The PDK used here is ASAP7 with modified .lib files: the timing, capacitance and power values were changed, while the .lef, .gds and wire RC files are unchanged. All results below are for the modified .lib, and differ from what the original PDK gives.

## config.mk

```make
export PLATFORM = asap7
export DESIGN_NAME = pipe_hazard_ctrl
export DESIGN_NICKNAME = d
export VERILOG_FILES = /design/src/rtl/pipe_pkg.sv /design/src/rtl/hz_scoreboard.sv /design/src/rtl/pipe_hazard_ctrl.sv
export SDC_FILE = /design/constraint.sdc
export NUM_CORES = 1
export LEC_CHECK = 0
export ABC_AREA = 1
export BUFFER_PORTS_ARGS = -buffer_cell BUFx3_ASAP7_75t_R
export CAP_MARGIN = 20
export CORE_MARGIN = 0.75
export CORE_UTILIZATION = 30
export CORNER = TC
export DETAILED_ROUTE_END_ITERATION = 8
export PLACE_DENSITY = 0.46
export SLEW_MARGIN = 0
export SYNTH_ARGS = -nofsm -noshare
export SYNTH_HDL_FRONTEND = slang
export SYNTH_SLANG_ARGS = --single-unit
export TC_NLDM_LIB_FILES = /design/modified/asap7sc7p5t_AO_RVT_TT_nldm_211120.lib /design/modified/asap7sc7p5t_INVBUF_RVT_TT_nldm_220122.lib /design/modified/asap7sc7p5t_OA_RVT_TT_nldm_211120.lib /design/modified/asap7sc7p5t_SIMPLE_RVT_TT_nldm_211120.lib /design/modified/asap7sc7p5t_SEQ_RVT_TT_nldm_220123.lib
```

## constraint.sdc

```tcl
# times in ps, capacitances in fF
create_clock -name Clk -period 400 [get_ports Clk]
set_input_delay 80 -clock Clk [delete_from_list [all_inputs] [get_ports Clk]]
set_output_delay 80 -clock Clk [all_outputs]
set_load 1 [all_outputs]
```

## src/rtl/pipe_pkg.sv

```systemverilog
// Shared types and constants for the 8-bit pipeline hazard/stall control.
package pipe_pkg;

  localparam int REG_NUM_W   = 3;
  localparam int NUM_REGS    = 8;
  localparam int SB_W        = 2;
  localparam int LAT_DEFAULT = 2;

  typedef enum logic [1:0] {
    RUN    = 2'd0,
    DRAIN  = 2'd1,
    HALTED = 2'd2
  } state_e;

endpackage

```

## src/rtl/hz_scoreboard.sv

```systemverilog
// Per-register countdown of edges until an in-flight write reaches the register file.
module hz_scoreboard
  import pipe_pkg::*;
#(
  parameter int LAT = LAT_DEFAULT
) (
  input  logic                 Clk,
  input  logic                 Reset,
  input  logic                 Adv_i,
  input  logic                 Set_i,
  input  logic [REG_NUM_W-1:0] Set_Num_i,
  input  logic [REG_NUM_W-1:0] Rd1_Num_i,
  input  logic [REG_NUM_W-1:0] Rd2_Num_i,
  output logic                 Rd1_Busy_o,
  output logic                 Rd2_Busy_o,
  output logic                 All_Zero_o
);

  logic [NUM_REGS-1:0][SB_W-1:0] sb_q, sb_d;

  // A fresh issue overrides the countdown on the same entry.
  always_comb begin
    sb_d = sb_q;
    if (Adv_i) begin
      for (int i = 0; i < NUM_REGS; i++) begin
        if (Set_i && (Set_Num_i == REG_NUM_W'(i)))
          sb_d[i] = SB_W'(LAT);
        else if (sb_q[i] != '0)
          sb_d[i] = sb_q[i] - SB_W'(1);
      end
    end
  end

  always_ff @(posedge Clk or posedge Reset) begin
    if (Reset) sb_q <= '0;
    else       sb_q <= sb_d;
  end

  assign Rd1_Busy_o = |sb_q[Rd1_Num_i];
  assign Rd2_Busy_o = |sb_q[Rd2_Num_i];
  assign All_Zero_o = ~|sb_q;

endmodule

```

## src/rtl/pipe_hazard_ctrl.sv

```systemverilog
// RAW hazard detection, pipeline register enables/flush/bubble, debug drain FSM, stall counter.
module pipe_hazard_ctrl
  import pipe_pkg::*;
#(
  parameter int LAT   = LAT_DEFAULT,
  parameter int CNT_W = 16
) (
  input  logic                 Clk,
  input  logic                 Reset,
  input  logic                 ID_Valid,
  input  logic [REG_NUM_W-1:0] ID_Src1_Num,
  input  logic                 ID_Src1_Used,
  input  logic [REG_NUM_W-1:0] ID_Src2_Num,
  input  logic                 ID_Src2_Used,
  input  logic [REG_NUM_W-1:0] ID_Write_Reg_Num,
  input  logic                 ID_RegWrite,
  input  logic                 Flush,
  input  logic                 Mem_Busy,
  input  logic                 Drain_Req,
  output logic                 PC_Write_En,
  output logic                 IF_ID_Write_En,
  output logic                 IF_ID_Flush,
  output logic                 ID_EX_Write_En,
  output logic                 ID_EX_Bubble,
  output logic                 Issue,
  output logic                 Drained,
  output logic [CNT_W-1:0]     Stall_Count
);

  state_e           state_q, state_d;
  logic [CNT_W-1:0] cnt_q, cnt_d;
  logic             rd1_busy, rd2_busy, all_zero;
  logic             haz, hz_stall;

  hz_scoreboard #(.LAT(LAT)) u_sb (
    .Clk        (Clk),
    .Reset      (Reset),
    .Adv_i      (~Mem_Busy),
    .Set_i      (Issue & ID_RegWrite),
    .Set_Num_i  (ID_Write_Reg_Num),
    .Rd1_Num_i  (ID_Src1_Num),
    .Rd1_Busy_o (rd1_busy),
    .Rd2_Num_i  (ID_Src2_Num),
    .Rd2_Busy_o (rd2_busy),
    .All_Zero_o (all_zero)
  );

  assign haz = ID_Valid & ((ID_Src1_Used & rd1_busy) | (ID_Src2_Used & rd2_busy));

  always_comb begin
    PC_Write_En    = 1'b1;
    IF_ID_Write_En = 1'b1;
    IF_ID_Flush    = 1'b0;
    ID_EX_Write_En = 1'b1;
    ID_EX_Bubble   = ~ID_Valid;
    Issue          = ID_Valid;
    hz_stall       = 1'b0;
    if (Mem_Busy) begin
      // Whole-pipe freeze; the branch unit keeps Flush asserted until released.
      PC_Write_En    = 1'b0;
      IF_ID_Write_En = 1'b0;
      ID_EX_Write_En = 1'b0;
      ID_EX_Bubble   = 1'b0;
      Issue          = 1'b0;
    end else if (state_q != RUN) begin
      PC_Write_En    = 1'b0;
      IF_ID_Write_En = 1'b0;
      ID_EX_Bubble   = 1'b1;
      Issue          = 1'b0;
    end else if (Flush) begin
      IF_ID_Flush    = 1'b1;
      ID_EX_Bubble   = 1'b1;
      Issue          = 1'b0;
    end else if (haz) begin
      PC_Write_En    = 1'b0;
      IF_ID_Write_En = 1'b0;
      ID_EX_Bubble   = 1'b1;
      Issue          = 1'b0;
      hz_stall       = 1'b1;
    end
  end

  always_comb begin
    state_d = state_q;
    unique case (state_q)
      RUN:     if (Drain_Req) state_d = DRAIN;
      DRAIN:   if (!Drain_Req) state_d = RUN;
               else if (all_zero && !Mem_Busy) state_d = HALTED;
      HALTED:  if (!Drain_Req) state_d = RUN;
      default: state_d = RUN;
    endcase
  end

  assign cnt_d = (hz_stall && !(&cnt_q)) ? cnt_q + CNT_W'(1) : cnt_q;

  always_ff @(posedge Clk or posedge Reset) begin
    if (Reset) begin
      state_q <= RUN;
      cnt_q   <= '0;
    end else begin
      state_q <= state_d;
      cnt_q   <= cnt_d;
    end
  end

  assign Drained     = (state_q == HALTED);
  assign Stall_Count = cnt_q;

endmodule

```

## asap7_excerpts/config.mk

```make
# Excerpt of asap7/config.mk
# A value set with ?= is a default, which the design's own settings replace.
export DONT_USE_CELLS          = *x1p*_ASAP7* *xp*_ASAP7*
export DONT_USE_CELLS          += SDF* ICG*
export PLACE_DENSITY ?= 0.60
export MIN_ROUTING_LAYER       ?= M2
export MIN_CLK_ROUTING_LAYER   ?= M4
export MAX_ROUTING_LAYER       ?= M7
```

## asap7_excerpts/tech.lef

```lef
# Excerpt of asap7/lef/asap7_tech_1x_201209.lef
LAYER M1
  TYPE ROUTING ;
  DIRECTION VERTICAL ;
  PITCH 0.036 ;
  WIDTH 0.018 ;
END M1
LAYER M2
  TYPE ROUTING ;
  DIRECTION HORIZONTAL ;
  WIDTH 0.018 ;
  PITCH 0.045 0.036 ;
END M2
LAYER M3
  TYPE ROUTING ;
  DIRECTION VERTICAL ;
  PITCH 0.036 ;
  WIDTH 0.018 ;
END M3
LAYER M4
  TYPE ROUTING ;
  DIRECTION HORIZONTAL ;
  PITCH 0.048 ;
  WIDTH 0.024 ;
END M4
LAYER M5
  TYPE ROUTING ;
  DIRECTION VERTICAL ;
  PITCH 0.048 ;
  WIDTH 0.024 ;
END M5
LAYER M6
  TYPE ROUTING ;
  DIRECTION HORIZONTAL ;
  PITCH 0.064 ;
  WIDTH 0.032 ;
END M6
LAYER M7
  TYPE ROUTING ;
  DIRECTION VERTICAL ;
  PITCH 0.064 ;
  WIDTH 0.032 ;
  TYPE ROUTING ;
  DIRECTION VERTICAL ;
END M7
# Excerpt of asap7/lef/asap7sc7p5t_28_R_1x_220121a.lef
SITE asap7sc7p5t
  CLASS CORE ;
  SIZE 0.054 BY 0.270 ;
END asap7sc7p5t
```

## asap7_excerpts/setRC.tcl

```tcl
# Excerpt of asap7/setRC.tcl
# kohm/um and fF/um, for estimates until the routed wires are extracted.
set_layer_rc -layer M2 -resistance 4.62311E-02 -capacitance 1.84542E-01
set_layer_rc -layer M3 -resistance 3.63251E-02 -capacitance 1.53955E-01
set_layer_rc -layer M4 -resistance 2.03083E-02 -capacitance 1.89434E-01
set_layer_rc -layer M5 -resistance 1.93005E-02 -capacitance 1.71593E-01
set_layer_rc -layer M6 -resistance 1.18619E-02 -capacitance 1.76146E-01
set_layer_rc -layer M7 -resistance 1.25311E-02 -capacitance 1.47030E-01
set_wire_rc -signal -resistance 3.23151E-02 -capacitance 1.73323E-01
set_wire_rc -clock -resistance 5.13971E-02 -capacitance 1.44549E-01
```

## asap7_excerpts/modified/cells.lib

```liberty
/* modified .lib (not the original values) */
/* Excerpt of the modified library that the flow read. Cells: for some kinds of gate, the type with
   the most total area after synthesis of the first run. Some cells of the worst setup path after
   synthesis of the first run are included. Delay tables are given for some arcs of that path, cut
   to the rows and columns near its slews and loads. Further tables are examples, with their first
   few index points only. Units and nominal conditions, the same in each file, are given once. Other
   cells, attributes and tables are omitted. */
/* /design/modified/asap7sc7p5t_AO_RVT_TT_nldm_211120.lib (modified) */
library (asap7sc7p5t_AO_RVT_TT_nldm_211120) {
  delay_model : table_lookup;
  capacitive_load_unit (1,ff);
  leakage_power_unit : "1pW";
  time_unit : "1ps";
  voltage_unit : "1V";
  input_threshold_pct_fall : 50;
  input_threshold_pct_rise : 50;
  nom_voltage : 0.7;
  output_threshold_pct_fall : 50;
  output_threshold_pct_rise : 50;
  slew_lower_threshold_pct_fall : 10;
  slew_lower_threshold_pct_rise : 10;
  slew_upper_threshold_pct_fall : 90;
  slew_upper_threshold_pct_rise : 90;
  lu_table_template (delay_template_7x7_x1) {
    variable_1 : input_net_transition;
    variable_2 : total_output_net_capacitance;
  }
  cell (AOI21x1_ASAP7_75t_R) {
    area : 0.11664;
    leakage_power () {
      value : 78.7146;
    }
    pin (Y) {
      direction : output;
      function : "(!A1 * !B) + (!A2 * !B)";
      timing () {
        related_pin : "A1";
        timing_sense : negative_unate;
        timing_type : combinational;
        cell_rise (delay_template_7x7_x1) {
          index_1 ("5, 10, 20");
          index_2 ("0.36, 0.72");
          values ( \
            "12.9117, 15.3263", \
            "14.8825, 17.2742", \
            "17.8231, 20.7023" \
          );
        }
      }
    }
    pin (A1) {
      direction : input;
      capacitance : 1.04577;
      rise_capacitance : 1.0329;
      fall_capacitance : 1.04577;
    }
    pin (A2) {
      direction : input;
      capacitance : 0.905492;
      rise_capacitance : 0.905492;
      fall_capacitance : 0.904717;
    }
    pin (B) {
      direction : input;
      capacitance : 1.06631;
      rise_capacitance : 1.06631;
      fall_capacitance : 1.06446;
    }
  }
}
/* /design/modified/asap7sc7p5t_INVBUF_RVT_TT_nldm_220122.lib (modified) */
library (asap7sc7p5t_INVBUF_RVT_TT_nldm_211120) {
  lu_table_template (delay_template_7x7_x1) {
    variable_1 : input_net_transition;
    variable_2 : total_output_net_capacitance;
  }
  power_lut_template (power_template_7x7_x1) {
    variable_1 : input_transition_time;
    variable_2 : total_output_net_capacitance;
  }
  cell (BUFx12f_ASAP7_75t_R) {
    area : 0.26244;
    leakage_power () {
      value : 499.312;
    }
    pin (Y) {
      direction : output;
      function : "A";
    }
    pin (A) {
      direction : input;
      capacitance : 2.36631;
      rise_capacitance : 2.36631;
      fall_capacitance : 2.36482;
    }
  }
  cell (BUFx3_ASAP7_75t_R) {
    area : 0.08748;
    pin (Y) {
      direction : output;
      function : "A";
      timing () {
        related_pin : "A";
        timing_sense : positive_unate;
        timing_type : combinational;
        cell_rise (delay_template_7x7_x1) {
          index_1 ("10, 20");
          index_2 ("5.76, 11.52");
          values ( \
            "31.55, 42.0368", \
            "35.8581, 46.2324" \
          );
        }
      }
    }
    pin (A) {
      direction : input;
      capacitance : 0.635886;
      rise_capacitance : 0.635886;
      fall_capacitance : 0.635862;
    }
  }
  cell (INVx1_ASAP7_75t_R) {
    area : 0.04374;
    leakage_power () {
      value : 36.3227;
    }
    pin (Y) {
      direction : output;
      function : "!A";
      internal_power () {
        related_pin : "A";
        rise_power (power_template_7x7_x1) {
          index_1 ("5, 10, 20");
          index_2 ("0.72, 1.44, 2.88");
          values ( \
            "0.0705141, 0.0723591, 0.0736055", \
            "0.0674175, 0.069158, 0.0696911", \
            "0.0663317, 0.067432, 0.0696191" \
          );
        }
      }
    }
    pin (A) {
      direction : input;
      capacitance : 0.77491;
      rise_capacitance : 0.77491;
      fall_capacitance : 0.774559;
    }
  }
  cell (INVx2_ASAP7_75t_R) {
    area : 0.05832;
    pin (Y) {
      direction : output;
      function : "!A";
      timing () {
        related_pin : "A";
        timing_sense : negative_unate;
        timing_type : combinational;
        cell_fall (delay_template_7x7_x1) {
          index_1 ("10, 20");
          index_2 ("1.44, 2.88");
          values ( \
            "7.01734, 9.4458", \
            "9.21129, 12.4583" \
          );
        }
      }
    }
    pin (A) {
      direction : input;
      capacitance : 1.49101;
      rise_capacitance : 1.49101;
      fall_capacitance : 1.48951;
    }
  }
}
/* /design/modified/asap7sc7p5t_OA_RVT_TT_nldm_211120.lib (modified) */
library (asap7sc7p5t_OA_RVT_TT_nldm_211120) {
  lu_table_template (delay_template_7x7_x1) {
    variable_1 : input_net_transition;
    variable_2 : total_output_net_capacitance;
  }
  cell (OAI21x1_ASAP7_75t_R) {
    area : 0.11664;
    leakage_power () {
      value : 105.064;
    }
    pin (Y) {
      direction : output;
      function : "(!A1 * !A2) + (!B)";
      timing () {
        related_pin : "A1";
        timing_sense : negative_unate;
        timing_type : combinational;
        cell_rise (delay_template_7x7_x1) {
          index_1 ("5, 10, 20");
          index_2 ("0.72, 1.44, 2.88");
          values ( \
            "16.1173, 20.563, 29.386", \
            "18.4838, 22.9741, 31.8529", \
            "23.3925, 28.1159, 37.0255" \
          );
        }
      }
    }
    pin (A1) {
      direction : input;
      capacitance : 1.46837;
      rise_capacitance : 1.46837;
      fall_capacitance : 1.44811;
    }
    pin (A2) {
      direction : input;
      capacitance : 1.2573;
      rise_capacitance : 1.2573;
      fall_capacitance : 1.2572;
    }
    pin (B) {
      direction : input;
      capacitance : 1.65091;
      rise_capacitance : 1.64809;
      fall_capacitance : 1.65091;
    }
  }
}
/* /design/modified/asap7sc7p5t_SIMPLE_RVT_TT_nldm_211120.lib (modified) */
library (asap7sc7p5t_SIMPLE_RVT_TT_nldm_211120) {
  lu_table_template (delay_template_7x7_x1) {
    variable_1 : input_net_transition;
    variable_2 : total_output_net_capacitance;
  }
  power_lut_template (power_template_7x7_x1) {
    variable_1 : input_transition_time;
    variable_2 : total_output_net_capacitance;
  }
  cell (AND2x2_ASAP7_75t_R) {
    area : 0.08748;
    pin (Y) {
      direction : output;
      function : "(A * B)";
      timing () {
        related_pin : "B";
        timing_sense : positive_unate;
        timing_type : combinational;
        cell_rise (delay_template_7x7_x1) {
          index_1 ("10, 20, 40");
          index_2 ("1.44, 2.88");
          values ( \
            "19.7795, 23.1686", \
            "22.6447, 26.0088", \
            "27.4345, 30.8808" \
          );
        }
      }
    }
    pin (A) {
      direction : input;
      capacitance : 0.488159;
      rise_capacitance : 0.488159;
      fall_capacitance : 0.474804;
    }
    pin (B) {
      direction : input;
      capacitance : 0.531585;
      rise_capacitance : 0.531285;
      fall_capacitance : 0.531585;
    }
  }
  cell (AND2x4_ASAP7_75t_R) {
    area : 0.1458;
    pin (Y) {
      direction : output;
      function : "(A * B)";
      timing () {
        related_pin : "A";
        timing_sense : positive_unate;
        timing_type : combinational;
        cell_fall (delay_template_7x7_x1) {
          index_1 ("5, 10");
          index_2 ("2.88, 5.76");
          values ( \
            "18.1344, 21.0312", \
            "19.7762, 22.679" \
          );
        }
      }
    }
    pin (A) {
      direction : input;
      capacitance : 1.03305;
      rise_capacitance : 1.03305;
      fall_capacitance : 1.01014;
    }
    pin (B) {
      direction : input;
      capacitance : 0.996281;
      rise_capacitance : 0.995305;
      fall_capacitance : 0.996281;
    }
  }
  cell (AND3x1_ASAP7_75t_R) {
    area : 0.08748;
    leakage_power () {
      value : 69.5244;
    }
    pin (Y) {
      direction : output;
      function : "(A * B * C)";
      timing () {
        related_pin : "A";
        timing_sense : positive_unate;
        timing_type : combinational;
        cell_rise (delay_template_7x7_x1) {
          index_1 ("5, 10, 20, 40, 80");
          index_2 ("0.72, 1.44");
          values ( \
            "20.589, 24.1445", \
            "21.8071, 25.407", \
            "24.5012, 27.9976", \
            "29.0817, 32.6831", \
            "35.2754, 38.884" \
          );
        }
      }
      internal_power () {
        related_pin : "C";
        rise_power (power_template_7x7_x1) {
          index_1 ("5, 10, 20");
          index_2 ("0.72, 1.44, 2.88");
          values ( \
            "0.0576899, 0.0602064, 0.0629112", \
            "0.0557928, 0.058194, 0.060915", \
            "0.052996, 0.0551746, 0.0565262" \
          );
        }
      }
    }
    pin (A) {
      direction : input;
      capacitance : 0.595653;
      rise_capacitance : 0.594993;
      fall_capacitance : 0.595653;
    }
    pin (B) {
      direction : input;
      capacitance : 0.558545;
      rise_capacitance : 0.558545;
      fall_capacitance : 0.546512;
    }
    pin (C) {
      direction : input;
      capacitance : 0.557813;
      rise_capacitance : 0.557813;
      fall_capacitance : 0.54467;
    }
  }
  cell (NAND2x1_ASAP7_75t_R) {
    area : 0.08748;
    leakage_power () {
      value : 82.112;
    }
    pin (Y) {
      direction : output;
      function : "(!A) + (!B)";
      timing () {
        related_pin : "A";
        timing_sense : negative_unate;
        timing_type : combinational;
        cell_rise (delay_template_7x7_x1) {
          index_1 ("5, 10");
          index_2 ("0.72, 1.44, 2.88");
          values ( \
            "16.6034, 21.3461, 30.5965", \
            "19.348, 24.2464, 33.4659" \
          );
        }
      }
    }
    pin (A) {
      direction : input;
      capacitance : 1.15851;
      rise_capacitance : 1.15851;
      fall_capacitance : 1.11615;
    }
    pin (B) {
      direction : input;
      capacitance : 1.15869;
      rise_capacitance : 1.15695;
      fall_capacitance : 1.15869;
    }
  }
  cell (NOR2x1_ASAP7_75t_R) {
    area : 0.08748;
    leakage_power () {
      value : 45.1345;
    }
    pin (Y) {
      direction : output;
      function : "(!A * !B)";
    }
    pin (A) {
      direction : input;
      capacitance : 1.1816;
      rise_capacitance : 1.13722;
      fall_capacitance : 1.1816;
    }
    pin (B) {
      direction : input;
      capacitance : 1.20027;
      rise_capacitance : 1.20027;
      fall_capacitance : 1.19736;
    }
  }
  cell (NOR3x1_ASAP7_75t_R) {
    area : 0.16038;
    pin (Y) {
      direction : output;
      function : "(!A * !B * !C)";
      timing () {
        related_pin : "C";
        timing_sense : negative_unate;
        timing_type : combinational;
        cell_fall (delay_template_7x7_x1) {
          index_1 ("10, 20, 40");
          index_2 ("0.72, 1.44");
          values ( \
            "22.1371, 26.4135", \
            "27.8223, 32.1389", \
            "37.5027, 42.8013" \
          );
        }
      }
    }
    pin (A) {
      direction : input;
      capacitance : 1.55269;
      rise_capacitance : 1.55269;
      fall_capacitance : 1.54906;
    }
    pin (B) {
      direction : input;
      capacitance : 1.50829;
      rise_capacitance : 1.44782;
      fall_capacitance : 1.50829;
    }
    pin (C) {
      direction : input;
      capacitance : 1.45754;
      rise_capacitance : 1.39069;
      fall_capacitance : 1.45754;
    }
  }
  cell (OR2x2_ASAP7_75t_R) {
    area : 0.08748;
    leakage_power () {
      value : 126.156;
    }
    pin (Y) {
      direction : output;
      function : "(A) + (B)";
      timing () {
        related_pin : "A";
        timing_sense : positive_unate;
        timing_type : combinational;
        cell_rise (delay_template_7x7_x1) {
          index_1 ("5, 10, 20");
          index_2 ("1.44, 2.88");
          values ( \
            "22.2412, 26.2967", \
            "24.3619, 28.4366", \
            "28.4098, 32.4319" \
          );
        }
      }
    }
    pin (A) {
      direction : input;
      capacitance : 0.562456;
      rise_capacitance : 0.549958;
      fall_capacitance : 0.562456;
    }
    pin (B) {
      direction : input;
      capacitance : 0.578048;
      rise_capacitance : 0.578048;
      fall_capacitance : 0.57671;
    }
  }
  cell (TIEHIx1_ASAP7_75t_R) {
    area : 0.04374;
    leakage_power () {
      value : 0.587478;
    }
    pin (H) {
      direction : output;
      function : "1";
    }
  }
  cell (XOR2x2_ASAP7_75t_R) {
    area : 0.16038;
    leakage_power () {
      value : 196.222;
    }
    pin (Y) {
      direction : output;
      function : "(A * !B) + (!A * B)";
      timing () {
        related_pin : "A";
        timing_sense : positive_unate;
        timing_type : combinational;
        when : "!B";
        cell_rise (delay_template_7x7_x1) {
          index_1 ("5, 10");
          index_2 ("1.44, 2.88, 5.76");
          values ( \
            "29.1166, 34.0547, 42.5177", \
            "30.6414, 35.5761, 44.0389" \
          );
        }
      }
    }
    pin (A) {
      direction : input;
      capacitance : 1.06817;
      rise_capacitance : 0.973411;
      fall_capacitance : 1.06817;
    }
    pin (B) {
      direction : input;
      capacitance : 1.12756;
      rise_capacitance : 1.12756;
      fall_capacitance : 1.11863;
    }
  }
}
/* /design/modified/asap7sc7p5t_SEQ_RVT_TT_nldm_220123.lib (modified) */
library (asap7sc7p5t_SEQ_RVT_TT_nldm_220123) {
  lu_table_template (delay_template_7x7) {
    variable_1 : input_net_transition;
    variable_2 : total_output_net_capacitance;
  }
  power_lut_template (passive_power_template_7x1) {
    variable_1 : input_transition_time;
  }
  cell (DFFASRHQNx1_ASAP7_75t_R) {
    area : 0.37908;
    leakage_power () {
      value : 222.187;
    }
    pin (QN) {
      direction : output;
      function : "IQN";
      timing () {
        related_pin : "CLK";
        timing_sense : non_unate;
        timing_type : rising_edge;
        cell_rise (delay_template_7x7) {
          index_1 ("5, 10");
          index_2 ("2.88, 5.76, 11.52");
          values ( \
            "73.4518, 89.3928, 116.827", \
            "75.4054, 91.3474, 118.782" \
          );
        }
      }
    }
    pin (CLK) {
      direction : input;
      capacitance : 0.541592;
      rise_capacitance : 0.541592;
      fall_capacitance : 0.539482;
      internal_power () {
        when : "(!D * !RESETN * !SETN * !QN)";
        rise_power (passive_power_template_7x1) {
          index_1 ("5, 10, 20");
          values ( \
            "0.245653, 0.242979, 0.23849" \
          );
        }
      }
    }
    pin (D) {
      direction : input;
      capacitance : 0.657164;
      rise_capacitance : 0.657164;
      fall_capacitance : 0.653743;
    }
    pin (RESETN) {
      direction : input;
      capacitance : 0.865554;
      rise_capacitance : 0.865554;
      fall_capacitance : 0.862669;
    }
    pin (SETN) {
      direction : input;
      capacitance : 1.26296;
      rise_capacitance : 1.26037;
      fall_capacitance : 1.26296;
    }
    ff (IQN,IQNN) {
      clear : "!SETN";
      clocked_on : "CLK";
      next_state : "!D";
      preset : "!RESETN";
    }
  }
}
```

# results with the modified .lib
* Yosys cells after proc, flatten, opt, wreduce, memory -nomap -nowiden
Index checks and enable logic that the tools add are counted.
** Word-level totals
- Memory bits (read-only) :: 0
- Register bits after elaboration :: 34
- Bits in latches :: 0
- Memory bits (writable) :: 0
- Input port bits :: 18
- Memories kept :: 0
- Output and inout port bits :: 23
** Cells by class
- Multiplexer cells :: 45
- Equal/unequal tests :: 12
- Reduce and logical (&&, ||, !) cells :: 45
- Multipliers :: 0
- Divide/modulo/power cells :: 0
- $add $sub $neg :: 9
- Bitwise logic cells :: 7
- $lt $le $gt $ge :: 2
- Shifts and indexed selects :: 0
** Operators by type and width (number)
- $mux W2 :: 22
- $reduce_bool A2 Y1 :: 17
- $mux W1 :: 20
- $add A16 B1 Y16 const B :: 1
- $reduce_and A16 Y1 :: 1
- $reduce_and A2 Y1 :: 8
- $reduce_or A16 Y1 :: 1
- $sub A2 B1 Y2 const B :: 8
- $bmux W2 S3 :: 2
- $eq A3 B3 Y1 const B :: 4
- $logic_and A1 B1 Y1 :: 10
- $lt A3 B4 Y1 const B :: 2
- $eq A3 B2 Y1 const B :: 2
- $pmux W2 S3 :: 1
- $and A1 B1 Y1 :: 4
- $ne A2 B2 Y1 const B :: 2
- $reduce_or A2 Y1 :: 2
- $eq A3 B1 Y1 const B :: 1
- $logic_not A1 Y1 :: 3
- $logic_not A3 Y1 :: 1
- $ne A3 B3 Y1 const B :: 1
- $reduce_and A3 Y1 :: 1
- $eq A2 B1 Y1 const B :: 1
- $eq A2 B2 Y1 const B :: 1
- 3 further kinds :: 4

* Depth between registers and ports, before layout
Gate-level depths: netlist of the first run.
- Depth in word-level cells :: 14
- Gate-level depth with buffers :: 13

* Hierarchy
A second synthesis of the first run with hierarchy kept.
** Unflattened totals
- Cells, all modules :: 291
- Area total of the unflattened synthesis :: 35.211 sq um
** By module, submodules not included
- pipe_hazard_ctrl :: instances 1, area each 18.546 sq um, cells each 136
- hz_scoreboard :: instances 1, area each 16.665 sq um, cells each 155

* Least setup slack after synthesis of the first run
No wires, ideal clock.
- Kind :: flip-flop to output port
- Start point :: register u_sb.sb_q[2] (netlist bit)
- End point :: output port ID_EX_Bubble
- Cell stages (with the launch flop) :: 11
- Arrival time :: 290.9 ps
- Path slack :: 29.1 ps
- Data required time :: 320.0 ps
- Cells stage by stage :: DFFASRHQNx1 > AND3x1 > NOR3x1 > INVx1 > AND2x2 > INVx2 > AND2x4 > INVx1 > AND3x1 > BUFx3 > NOR2x1
** On the way
- Cells in the longest elaborated chain, start to end :: 10
** Ends and longest elaborated chain
- start, declared :: line hz_scoreboard.sv:19 : logic [NUM_REGS-1:0][SB_W-1:0] sb_q, sb_d;
- start signal, assigned :: line hz_scoreboard.sv:35 : if (Reset) sb_q <= '0;
- start signal, assigned :: line hz_scoreboard.sv:36 : else sb_q <= sb_d;
- $bmux W2 S3, on equally long branches :: line hz_scoreboard.sv:39, hz_scoreboard.sv:40
- $mux W2, on equally long branches :: line hz_scoreboard.sv:39, hz_scoreboard.sv:40
- $reduce_or A2 Y1, on equally long branches :: line hz_scoreboard.sv:39, hz_scoreboard.sv:40
- $and A1 B1 Y1 :: line pipe_hazard_ctrl.sv:48 : assign haz = ID_Valid & ((ID_Src1_Used & rd1_busy) | (ID_Src2_Used & rd2_busy));
- $or A1 B1 Y1 * :: line pipe_hazard_ctrl.sv:48
- $and A1 B1 Y1 * :: line pipe_hazard_ctrl.sv:48
- $mux W1 * :: line pipe_hazard_ctrl.sv:74 : end else if (haz) begin
- $mux W1 * :: line pipe_hazard_ctrl.sv:70 : end else if (Flush) begin
- $mux W1 * :: line pipe_hazard_ctrl.sv:65 : end else if (state_q != RUN) begin
- $mux W1 * :: line pipe_hazard_ctrl.sv:58 : if (Mem_Busy) begin
- end, declared :: line pipe_hazard_ctrl.sv:24 : output logic ID_EX_Bubble,
Mark *: on every way between the ends. The rest lies on a longest branch, timed or not. The select of a mux whose other input is x is not followed.

* Final worst setup path of the first run
- Start point :: register u_sb.sb_q[13] (netlist bit)
- End point :: output port ID_EX_Bubble
Same word-level chain as after synthesis.

* The excerpt's cells in the synthesized netlist of the first run
** Instances and area
- DFFASRHQNx1 :: number 34, area of all instances 12.889 sq um
- AND3x1 :: number 56, area of all instances 4.899 sq um
- INVx1 :: number 77, area of all instances 3.368 sq um
- AOI21x1 :: number 27, area of all instances 3.149 sq um
- AND2x2 :: number 23, area of all instances 2.012 sq um
- XOR2x2 :: number 11, area of all instances 1.764 sq um
- OR2x2 :: number 13, area of all instances 1.137 sq um
- OAI21x1 :: number 8, area of all instances 0.933 sq um
- NOR2x1 :: number 9, area of all instances 0.787 sq um
- BUFx12f :: number 2, area of all instances 0.525 sq um
- INVx2 :: number 4, area of all instances 0.233 sq um
- BUFx3 :: number 2, area of all instances 0.175 sq um
- NOR3x1 :: number 1, area of all instances 0.160 sq um
- AND2x4 :: number 1, area of all instances 0.146 sq um
- NAND2x1 :: number 1, area of all instances 0.087 sq um
- TIEHIx1 :: number 1, area of all instances 0.044 sq um
- other types (16) :: number 44, area of all instances 4.636 sq um
- total :: number 314, area of all instances 36.946 sq um

* Cell delays on the worst setup path before layout of the first run
No wires, ideal clock.
** Start of the path
- Kind :: flip-flop to output port
- Launch clock arrival :: 0.0 ps
** Arc by arc
- DFFASRHQNx1 :: pins CLK->QN, transitions rise->rise, input transition 0.0 ps, output load 4.48 fF, cell delay 80.3 ps, arrival at the output 80.3 ps
- AND3x1 :: pins A->Y, transitions rise->rise, input transition 59.4 ps, output load 1.39 fF, cell delay 35.4 ps, arrival at the output 115.8 ps
- NOR3x1 :: pins C->Y, transitions rise->fall, input transition 18.4 ps, output load 0.77 fF, cell delay 27.2 ps, arrival at the output 143.0 ps
- INVx1 :: pins A->Y, transitions fall->rise, input transition 28.2 ps, output load 0.53 fF, cell delay 11.7 ps, arrival at the output 154.7 ps
- AND2x2 :: pins B->Y, transitions rise->rise, input transition 12.6 ps, output load 1.49 fF, cell delay 20.7 ps, arrival at the output 175.3 ps
- INVx2 :: pins A->Y, transitions rise->fall, input transition 11.4 ps, output load 1.01 fF, cell delay 6.6 ps, arrival at the output 181.9 ps
- AND2x4 :: pins A->Y, transitions fall->fall, input transition 6.2 ps, output load 1.90 fF, cell delay 17.5 ps, arrival at the output 199.4 ps
- INVx1 :: pins A->Y, transitions fall->rise, input transition 7.8 ps, output load 0.59 fF, cell delay 7.1 ps, arrival at the output 206.5 ps
- AND3x1 :: pins A->Y, transitions rise->rise, input transition 7.9 ps, output load 1.23 fF, cell delay 23.8 ps, arrival at the output 230.4 ps
- BUFx3 :: pins A->Y, transitions rise->rise, input transition 16.1 ps, output load 6.53 fF, cell delay 35.6 ps, arrival at the output 265.9 ps
- NOR2x1 :: pins B->Y, transitions rise->fall, input transition 30.9 ps, output load 1.00 fF, cell delay 24.9 ps, arrival at the output 290.9 ps
** End of the path
- Arrival time :: 290.9 ps
- Data required time :: 320.0 ps
- Path slack :: 29.1 ps

# results with the modified .lib
==> flow_summary_export.csv, run 1 <==
group,metric,value,unit
pwr,p_comb_frac,0.453,
detailed_routing,drt_iter0_drc,45,
cts,cts_hold_buffers,0,
synthesis,syn_area,36.95,um2
timing,min_period_over_period,1.110,
cts,clock_tree.root_cell,"BUFx4",
setup_path,worstSetupEndpointType,"primary output",
global_route,grt_pass1_wl,1252,um
floorplan,design.die.area,158.7,um2
detailed_routing,route.detailed.drc,0,
pwr,switching_power,141.3,uW
floorplan,die_width,12.60,um
cts,cts_made_buffers,5,
finish,layout_common_cells,"INVx1, BUFx3, AND3x1, DFFASRHQNx1, TIEHIx1",
worst_hold_path,hold_path.class,"input pin to register",
detailed_routing,vias,2723,
run_status,status,"complete, but fails checks",
setup_path,cp-start-kind,"register",
synthesis,synth_top_area_share,0.3489,
detailed_routing,dr.pass1.iters,3,
placement,io_buffers,40,
timing,worst_clock_skew,3.777,ps
placement,gp_congestion,0.5171,
global_route,overflow,0,
finish,final_area,46.41,um2
timing,slew_violations,0,
synthesis,synth.distinct_cells,32,
finish,fin_nets,426,
timing,fin_crit,444.0,ps
floorplan,coreArea,119.6,um2
pwr,leakagePower,0.02595,uW
global_route,grt_max_degree,28,
setup_path,cp_max_fo,5,
cts,cts.path.max_buffers,2,
finish,fillers,659,
floorplan,ios,41,
global_route,grtUsageTotal,0.05994,
setup_path,crit_required,320,ps
placement,place_hpwl,576,um
cts,htree_levels,2,
finish,layout-drive-gt1-share,0.3496,
synthesis,seq_area_frac_synth,0.3489,
cts,cts_tree,"done",
timing,rsz0062_at_grt,"yes",
timing,worst_pin_slew,169.8,ps
cts,clk_latency,77,ps
detailed_routing,antenna_left,0,
pwr,swShare,0.4426,
timing,setup_tns,-168.7,ps
finish,utilization,0.3882,
synthesis,synth_seq_cells,34,
pwr,internal_power,177.9,uW
detailed_routing,finalWirelength,756,um
timing,hold_viol,0,
pwr,peakVddDrop,4.085,mV
finish,area_delta_synth_final,25.61,%
pwr,clock_power_share,0.183,
floorplan,rows,40,
synthesis,ys_warn_count,1,
global_route,grt_pass1_vias,2633,
run_status,violations,"setup timing",
setup_path,path_class,"register to primary output",
timing,setup_viol,4,
timing,fin_ws,-43.99,ps
detailed_routing,routed_via_density,5.569,
floorplan,die_h,12.60,um
pwr,seqPwrFrac,0.364,
cts,clkTransAtPathRegs,32,ps
synthesis,syn_avg_cell_area,0.1177,um2
synthesis,synthCells,314,
synthesis,synth_area_leaders,"DFFASRHQNx1, AND3x1, INVx1",
timing,fmax,2.252,GHz
placement,placed_area,44.48,um2
timing,slew_headroom,0.4695,
finish,multi_input_area,19.19,um2
cts,numClockSinks,34,
finish,diodes,0,
finish,final_common_cell,"INVx1",
finish,regArea,12.89,um2
detailed_routing,avgRoutedWirePerCell,1.546,um
pwr,power_density,6880,mW/mm2
run,cap_violations,0,
floorplan,start_util,0.3090,
synthesis,synth_top_area_cell,"DFFASRHQNx1",
setup_path,worstPathArrival,364,ps
## worst max-delay path: stages (launching register included)
cell and delay (ps):
DFFASRHQNx1 84, AND2x2 30, AOI21x1 20, AOI21x1 18, AND2x2 22, INVx1 7
AND2x2 22, INVx2 8, AND3x4 27, NOR2x1 19, BUFx3 27
## through the flow
| step | setup slack, ps | power (uW) | std cells | hold slack (ps) |
|---|---|---|---|---|
| 5_1_grt | -62.61 | 337.1 | 489 | 28.65 |
| 6_report | -43.99 | 319.3 | 489 | 31.13 |
| 4_1_cts | -47.42 | 322.1 | 485 | 29.03 |
| 3_3_place_gp | -10.80 | 262.1 | 472 | 82.90 |
| 3_5_place_dp | -10.81 | 263.2 | 472 | 82.80 |
| 2_1_floorplan | 29.13 | 222.6 | 347 | 83.26 |
## worst paths after layout
check	slack [ps]	depth (start not counted)	start	to
worst min register to register	81	3	Stall_Count[15]$_DFFE_PP0P_	Stall_Count[15]$_DFFE_PP0P_
worst max register to register	17	11	u_sb.sb_q[13]$_DFFE_PP0P_	Stall_Count[10]$_DFFE_PP0P_
min in group asynchronous	35	2	Reset	u_sb.sb_q[6]$_DFFE_PP0P_
worst min-delay path	31	2	Drain_Req	state_q[1]$_DFFE_PP0P_
max in group asynchronous	253	3	Reset	state_q[1]$_DFFE_PP0P_
worst max-delay path	-44	10	u_sb.sb_q[13]$_DFFE_PP0P_	ID_EX_Bubble
## cells by family after synthesis
family / Yosys count / share of synthesized area
other cells: 1 / 0.001184
xor+xnor: 13 / 0.05683
compound gates: 48 / 0.1452
buf+inv: 94 / 0.1354
simple gates: 124 / 0.3125
flops: 34 / 0.3489
## layer usage
| layer | wire [um] | part of all wire | track usage |
|---|---|---|---|
| M7 | 0 | 0 | 0 |
| M6 | 0 | 0 | 0 |
| M5 | 16 | 0.021 | 0.01531 |
| M4 | 40 | 0.053 | 0.02073 |
| M3 | 355 | 0.47 | 0.1156 |
| M2 | 344 | 0.46 | 0.1418 |
## power groups by stage
stage	Clock (uW)	Sequential, uW	Combinational (uW)
4_1_cts	60.3	117	145
2_1_floorplan	0	118	105
3_3_place_gp	0	119	143
3_5_place_dp	0	119	144
6_report	58.4	116	145
5_1_grt	63.4	118	156
## synthesized netlist by cell type (all sizes together)
cell	number
AND4	13
AOI211	1
NAND2	1
OA21	2
TIEHI	1
XNOR2	1
BUF	11
NOR2	10
XOR2	12
NOR3	1
INV	83
AND2	24
AOI21	27
AND5	1
AND3	60
AO32	1
DFFASRHQN	34
OAI21	8
OR2	14
AO21	9
## flip-flops by register name (all words and copies together), names as in the netlist
signal	flops
Stall_Count	16
u_sb.sb_q	16
state_q	2
## timing repair
action	4_1_cts	5_1_grt
gates resized for setup	5	6
pin swaps	2	1
setup endpoints to repair	4	12
cloned	0	1
setup buffers	5	3
## cell type report
type | instances | area share
tie cells | 34 | 0.03205
flip-flops and latches | 34 | 0.2777
repair buffers | 65 | 0.1285
clock buffers | 7 | 0.01508
well taps | 80 | 0.05027
inverters | 83 | 0.08168
clock inverters | 1 | 0.001257
multi-input cells | 185 | 0.4134
(Power assumes the default switching activity.)
==> run 2: changes to the inputs <==
- clock period: 400 -> 455 ps (I/O delays scaled with it)
# results with the modified .lib
==> run 2 against run 1 <==
The run still ends with setup timing unresolved. Wire length is 2.0% lower. Setup slack gained 44 ps. Sequential power is 12% lower. Critical path type unchanged. Critical endpoint unchanged.
==> flow_summary_export.csv, run 2 (synthesis results as in run 1) <==
group,metric,value,unit
detailed_routing,drt_iter0_drc,33,
detailed_routing,routed_via_density,5.566,
floorplan,die_h,12.60,um
floorplan,design.die.area,158.7,um2
setup_path,r2r-end,"Stall_Count[11]$_DFFE_PP0P_",
detailed_routing,avgRoutedWirePerCell,1.518,um
run_status,violations,"setup timing",
run_status,status,"complete, but fails checks",
floorplan,rows,40,
cts,cts_tree,"done",
finish,layout_common_cells,"INVx1, BUFx3, AND3x1, DFFASRHQNx1, TIEHIx1",
global_route,overflow,0,
finish,utilization,0.3848,
floorplan,start_util,0.3090,
pwr,peakVddDrop,3.777,mV
setup_path,cp_top_family,"simple AND/OR/NAND/NOR gates",
global_route,grt_max_degree,35,
setup_path,cp.depth,10,
timing,slew_headroom,0.4989,
setup_path,crit_required,364,ps
cts,htree_levels,2,
floorplan,ios,41,
finish,layout-drive-gt1-share,0.3456,
timing,worst_pin_slew,160.4,ps
setup_path,rr_worst_depth,9,
timing,rsz0062_at_grt,"yes",
worst_hold_path,hold_path.class,"input pin to register",
timing,setup_viol,3,
setup_path,cpMostUsedCell,"INVx1",
finish,area_delta_synth_final,24.51,%
global_route,grtUsageTotal,0.05872,
pwr,power_density,6083,mW/mm2
placement,place_ws,25.89,ps
cts,cts_made_buffers,5,
cts,clock_tree.root_cell,"BUFx4",
setup_path,cp_max_fo,4,
setup_path,path_buf_inv,4,
floorplan,die_width,12.60,um
detailed_routing,vias,2716,
cts,clkTransAtPathRegs,34,ps
setup_path,slowest_delay,84,ps
setup_path,r2r-start,"Stall_Count[0]$_DFFE_PP0P_",
detailed_routing,antenna_left,0,
timing,fin_ws,-0.4807,ps
timing,fmax,2.195,GHz
timing,fin_crit,455.5,ps
finish,final_common_cell,"INVx1",
placement,gp_congestion,0.5267,
global_route,grt_pass1_wl,1220,um
setup_path,r2r_setup_slack,44,ps
pwr,leakagePower,0.02529,uW
detailed_routing,finalWirelength,741,um
finish,regArea,12.89,um2
timing,whs,42.53,ps
setup_path,worstPathArrival,364,ps
run,cap_violations,0,
finish,fin_nets,425,
setup_path,path_class,"register to primary output",
timing,hold_viol,0,
setup_path,path_cells,"AND3x1 -> NOR3x1 -> INVx1 -> AND2x2 -> INVx2 -> AND2x4 -> INVx1 -> AND3x4 -> NOR2x2 -> BUFx3",
timing,min_period_over_period,1.001,
finish,fillers,673,
pwr,power,279.8,uW
setup_path,cp-start-kind,"register",
cts,numClockSinks,34,
setup_path,slowest_stage,"DFFASRHQNx1",
timing,worst_clock_skew,5.750,ps
global_route,grt_pass1_vias,2625,
placement,place_hpwl,566.3,um
setup_path,worstSetupEndpointType,"primary output",
setup_path,crit_start,"u_sb.sb_q[2]$_DFFE_PP0P_",
detailed_routing,dr.pass1.iters,4,
finish,diodes,0,
floorplan,coreArea,119.6,um2
timing,slew_violations,0,
placement,io_buffers,40,
finish,multi_input_area,19.19,um2
cts,clk_latency,79,ps
cts,cts.path.max_buffers,2,
detailed_routing,route.detailed.drc,0,
setup_path,endpoint,"ID_EX_Bubble",
-- run 2: what timing repair did --
action                     CTS  global route
setup endpoints to repair    4             4
setup buffers               14             3
pin swaps                    6             3
hold buffers                 0             0
resized for setup            3             1
gates cloned                 0             0
-- run 2: worst min path at each step --
stage	start	endpoint	slack, ps	cells after the start
floorplan	Stall_Count[15]$_DFFE_PP0P_	Stall_Count[15]$_DFFE_PP0P_	83	3
global placement	Stall_Count[15]$_DFFE_PP0P_	Stall_Count[15]$_DFFE_PP0P_	84	3
detailed placement	Stall_Count[15]$_DFFE_PP0P_	Stall_Count[15]$_DFFE_PP0P_	85	3
CTS	Drain_Req	state_q[1]$_DFFE_PP0P_	41	2
global route	Drain_Req	state_q[1]$_DFFE_PP0P_	41	2
finish	Drain_Req	state_q[1]$_DFFE_PP0P_	43	2
-- run 2: per-stage QoR --
step           area (um2)  cells  setup TNS, ps
2_1_floorplan       38.39    347              0
3_3_place_gp        43.58    463              0
3_5_place_dp        43.58    463              0
4_1_cts             45.68    485         -20.43
5_1_grt             46.00    488         -68.89
6_report            46.00    488        -0.8136
-- run 2: per-layer routing --
metal | vias to the layer above | track usage | routed length [um]
M1 | 1138 | - | -
M2 | 1470 | 0.1356 | 326
M3 | 83 | 0.1171 | 353
M4 | 25 | 0.01900 | 44
M5 | 0 | 0.01480 | 16
M6 | 0 | 0 | 0
M7 | - | 0 | 0
-- run 2: report_power, final --
part | internal (uW) | switching, uW
combinational | 53.7 | 71.4
clock | 13.6 | 38.7
sequential | 85.6 | 16.8
-- run 2: layout make-up --
| class | count | area share |
|---|---|---|
| multi-input combinational | 185 | 0.4171 |
| sequential | 34 | 0.2802 |
| timing repair buffer | 64 | 0.1217 |
| inverter | 83 | 0.08177 |
| tap | 80 | 0.05071 |
| tie | 34 | 0.03233 |
| clock buffer | 5 | 0.01109 |
| clock inverter | 3 | 0.005071 |
==> run 3: changes to the inputs <==
- CORE_UTILIZATION: 30 -> 50
- PLACE_DENSITY: 0.46 -> 0.7
# results with the modified .lib
==> run 3 against run 2 <==
The run still ends with setup timing unresolved. Clock power down 17%. Utilization rose by 24 points. Non-clock buffer count down 6. Sequential power barely moved. Clock skew increased by 0.91 ps. Setup slack lost 8.6 ps. Combinational power about the same. Critical path depth fell by 1. Largest cell class unchanged. Largest power group unchanged.
==> flow_summary_export.csv, run 3 (synthesis results as in run 1) <==
group,metric,value,unit
run,cap_violations,0,
pwr,clock_power_share,0.161,
floorplan,die_h,10.10,um
timing,whs,40.64,ps
detailed_routing,finalWirelength,654,um
setup_path,cp-start-kind,"register",
timing,worst_pin_slew,156.7,ps
cts,cts_made_buffers,5,
setup_path,r2r-end,"Stall_Count[11]$_DFFE_PP0P_",
cts,clock_tree.root_cell,"BUFx2",
finish,layout-drive-gt1-share,0.3333,
cts,clkTransAtPathRegs,51,ps
global_route,gr-usage-m2,0.1951,
timing,fin_ws,-9.123,ps
worst_hold_path,hold_path_end,"state_q[1]$_DFFE_PP0P_",
timing,rsz0062_at_grt,"yes",
cts,cts_tree,"done",
finish,layout_common_cells,"INVx1, BUFx3, AND3x1, DFFASRHQNx1, TIEHIx1",
pwr,swShare,0.4565,
cts,htree_levels,2,
floorplan,rows,31,
floorplan,design.die.area,101.9,um2
setup_path,r2r-start,"Stall_Count[0]$_DFFE_PP0P_",
global_route,grt_max_degree,35,
finish,utilization,0.6220,
setup_path,cp_max_fo,5,
pwr,peakVddDrop,1.575,mV
cts,cts_hold_buffers,0,
pwr,p_comb_frac,0.461,
setup_path,path_cells,"AND2x2 -> AOI21x1 -> AOI21x1 -> AOI21x1 -> AND2x2 -> INVx2 -> AND3x4 -> NOR2x1 -> BUFx3",
detailed_routing,routed_via_density,5.851,
finish,area_delta_synth_final,20.99,%
floorplan,coreArea,71.86,um2
setup_path,worstSetupEndpointType,"primary output",
finish,final_common_cell,"INVx1",
global_route,overflow,0,
pwr,power_density,6046,mW/mm2
placement,place_hpwl,496.2,um
global_route,gr-usage-m4,0.02558,
timing,min_period_over_period,1.020,
placement,io_buffers,40,
detailed_routing,avgRoutedWirePerCell,1.409,um
finish,fillers,435,
worst_hold_path,hold_depth,2,
timing,hold_viol,0,
detailed_routing,vias,2715,
cts,numClockSinks,34,
timing,slew_violations,0,
timing,fmax,2.155,GHz
timing,worst_clock_skew,6.660,ps
worst_hold_path,hp-start,"Drain_Req",
detailed_routing,route.detailed.drc,0,
floorplan,start_util,0.5141,
detailed_routing,antenna_left,0,
setup_path,path_class,"register to primary output",
timing,slew_headroom,0.5103,
run_status,status,"complete, but fails checks",
floorplan,die_width,10.10,um
detailed_routing,dr.pass1.iters,4,
detailed_routing,drt_iter0_drc,56,
run_status,violations,"setup timing",
setup_path,rr_worst_depth,9,
pwr,switching_power,123.4,uW
global_route,grtUsageTotal,0.08332,
cts,clk_latency,74,ps
placement,gp_congestion,0.5715,
global_route,use_m3,0.1612,
setup_path,crit_required,364,ps
setup_path,slowest_delay,87,ps
timing,fin_crit,464.1,ps
pwr,leakagePower,0.02429,uW
timing,setup_viol,4,
cts,cts.path.max_buffers,2,
floorplan,ios,41,
setup_path,slowest_stage,"DFFASRHQNx1",
global_route,busiest_layer,"M2",
global_route,grt_pass1_wl,1094,um
finish,fin_nets,419,
global_route,grt_pass1_vias,2652,
setup_path,cpMostUsedCell,"AOI21x1",
setup_path,worstPathArrival,373,ps
pwr,seqPwrFrac,0.378,
pwr,internal_power,146.9,uW
finish,diodes,0,
pwr,power,270.3,uW
setup_path,r2r_setup_slack,53,ps
worst_hold_path,hold_path.class,"input pin to register",
-- run 3: worst max path at each step --
| stage | startpoint | endpoint | slack (ps) | cells past startpoint |
|---|---|---|---|---|
| final | u_sb.sb_q[6]$_DFFE_PP0P_ | ID_EX_Bubble | -9 | 9 |
| after global routing | u_sb.sb_q[6]$_DFFE_PP0P_ | ID_EX_Bubble | -30 | 9 |
| after CTS | u_sb.sb_q[6]$_DFFE_PP0P_ | ID_EX_Bubble | -19 | 9 |
| after detailed placement | ID_Src1_Num[0] | ID_EX_Bubble | 23 | 12 |
| after global placement | ID_Src1_Num[0] | ID_EX_Bubble | 24 | 12 |
| after floorplan | u_sb.sb_q[2]$_DFFE_PP0P_ | ID_EX_Bubble | 73 | 10 |
-- run 3: critical path, delay by kind of cell, from the launching register on --
kind | cells | cell delay [ps]
buffers and inverters | 2 | 38
DFF | 1 | 87
and+or+nand+nor | 4 | 106
AOI/OAI and AO/OA | 3 | 65
-- run 3: routing by layer --
| layer | share of wire | routed length, um | up-vias |
|---|---|---|---|
| M1 | - | - | 1125 |
| M2 | 0.41 | 266 | 1447 |
| M3 | 0.46 | 304 | 116 |
| M4 | 0.086 | 56 | 27 |
| M5 | 0.040 | 26 | 0 |
| M6 | 0 | 0 | 0 |
| M7 | 0 | 0 | - |
-- run 3: power groups by stage --
| stage | Clock (uW) | Sequential (uW) | Combinational, uW |
|---|---|---|---|
| 2_1_floorplan | 0 | 103 | 92.2 |
| 3_3_place_gp | 0 | 105 | 123 |
| 3_5_place_dp | 0 | 105 | 124 |
| 4_1_cts | 44.6 | 103 | 126 |
| 5_1_grt | 47.6 | 104 | 133 |
| 6_report | 43.4 | 102 | 125 |
-- run 3: through the flow --
| step | TNS (ps) | setup WS, ps | std cells | instance area [um2] |
|---|---|---|---|---|
| floorplan | 0 | 73.13 | 347 | 38.39 |
| global placement | 0 | 23.94 | 444 | 42.97 |
| detailed placement | 0 | 22.94 | 444 | 42.97 |
| CTS | -65.13 | -18.67 | 458 | 44.18 |
| global route | -113.9 | -29.93 | 464 | 44.70 |
| finish | -31.28 | -9.123 | 464 | 44.70 |
-- run 3: final cells by class --
| cell class | count | area (um2) | area share |
|---|---|---|---|
| tap | 62 | 1.808 | 0.04044 |
| tie | 34 | 1.487 | 0.03327 |
| sequential | 34 | 12.89 | 0.2883 |
| inverter | 83 | 3.762 | 0.08415 |
| clock inverter | 3 | 0.1895 | 0.004240 |
| clock buffer | 5 | 0.3645 | 0.008154 |
| multi-input combinational | 185 | 19.13 | 0.4279 |
| timing repair buffer | 58 | 5.074 | 0.1135 |
-- run 3: repair_timing --
item	4_1_cts	5_1_grt
hold endpoints to repair	0	0
setup buffers	6	6
pin swaps	0	2
endpoints found under the setup margin	4	4
gates resized for setup	3	0
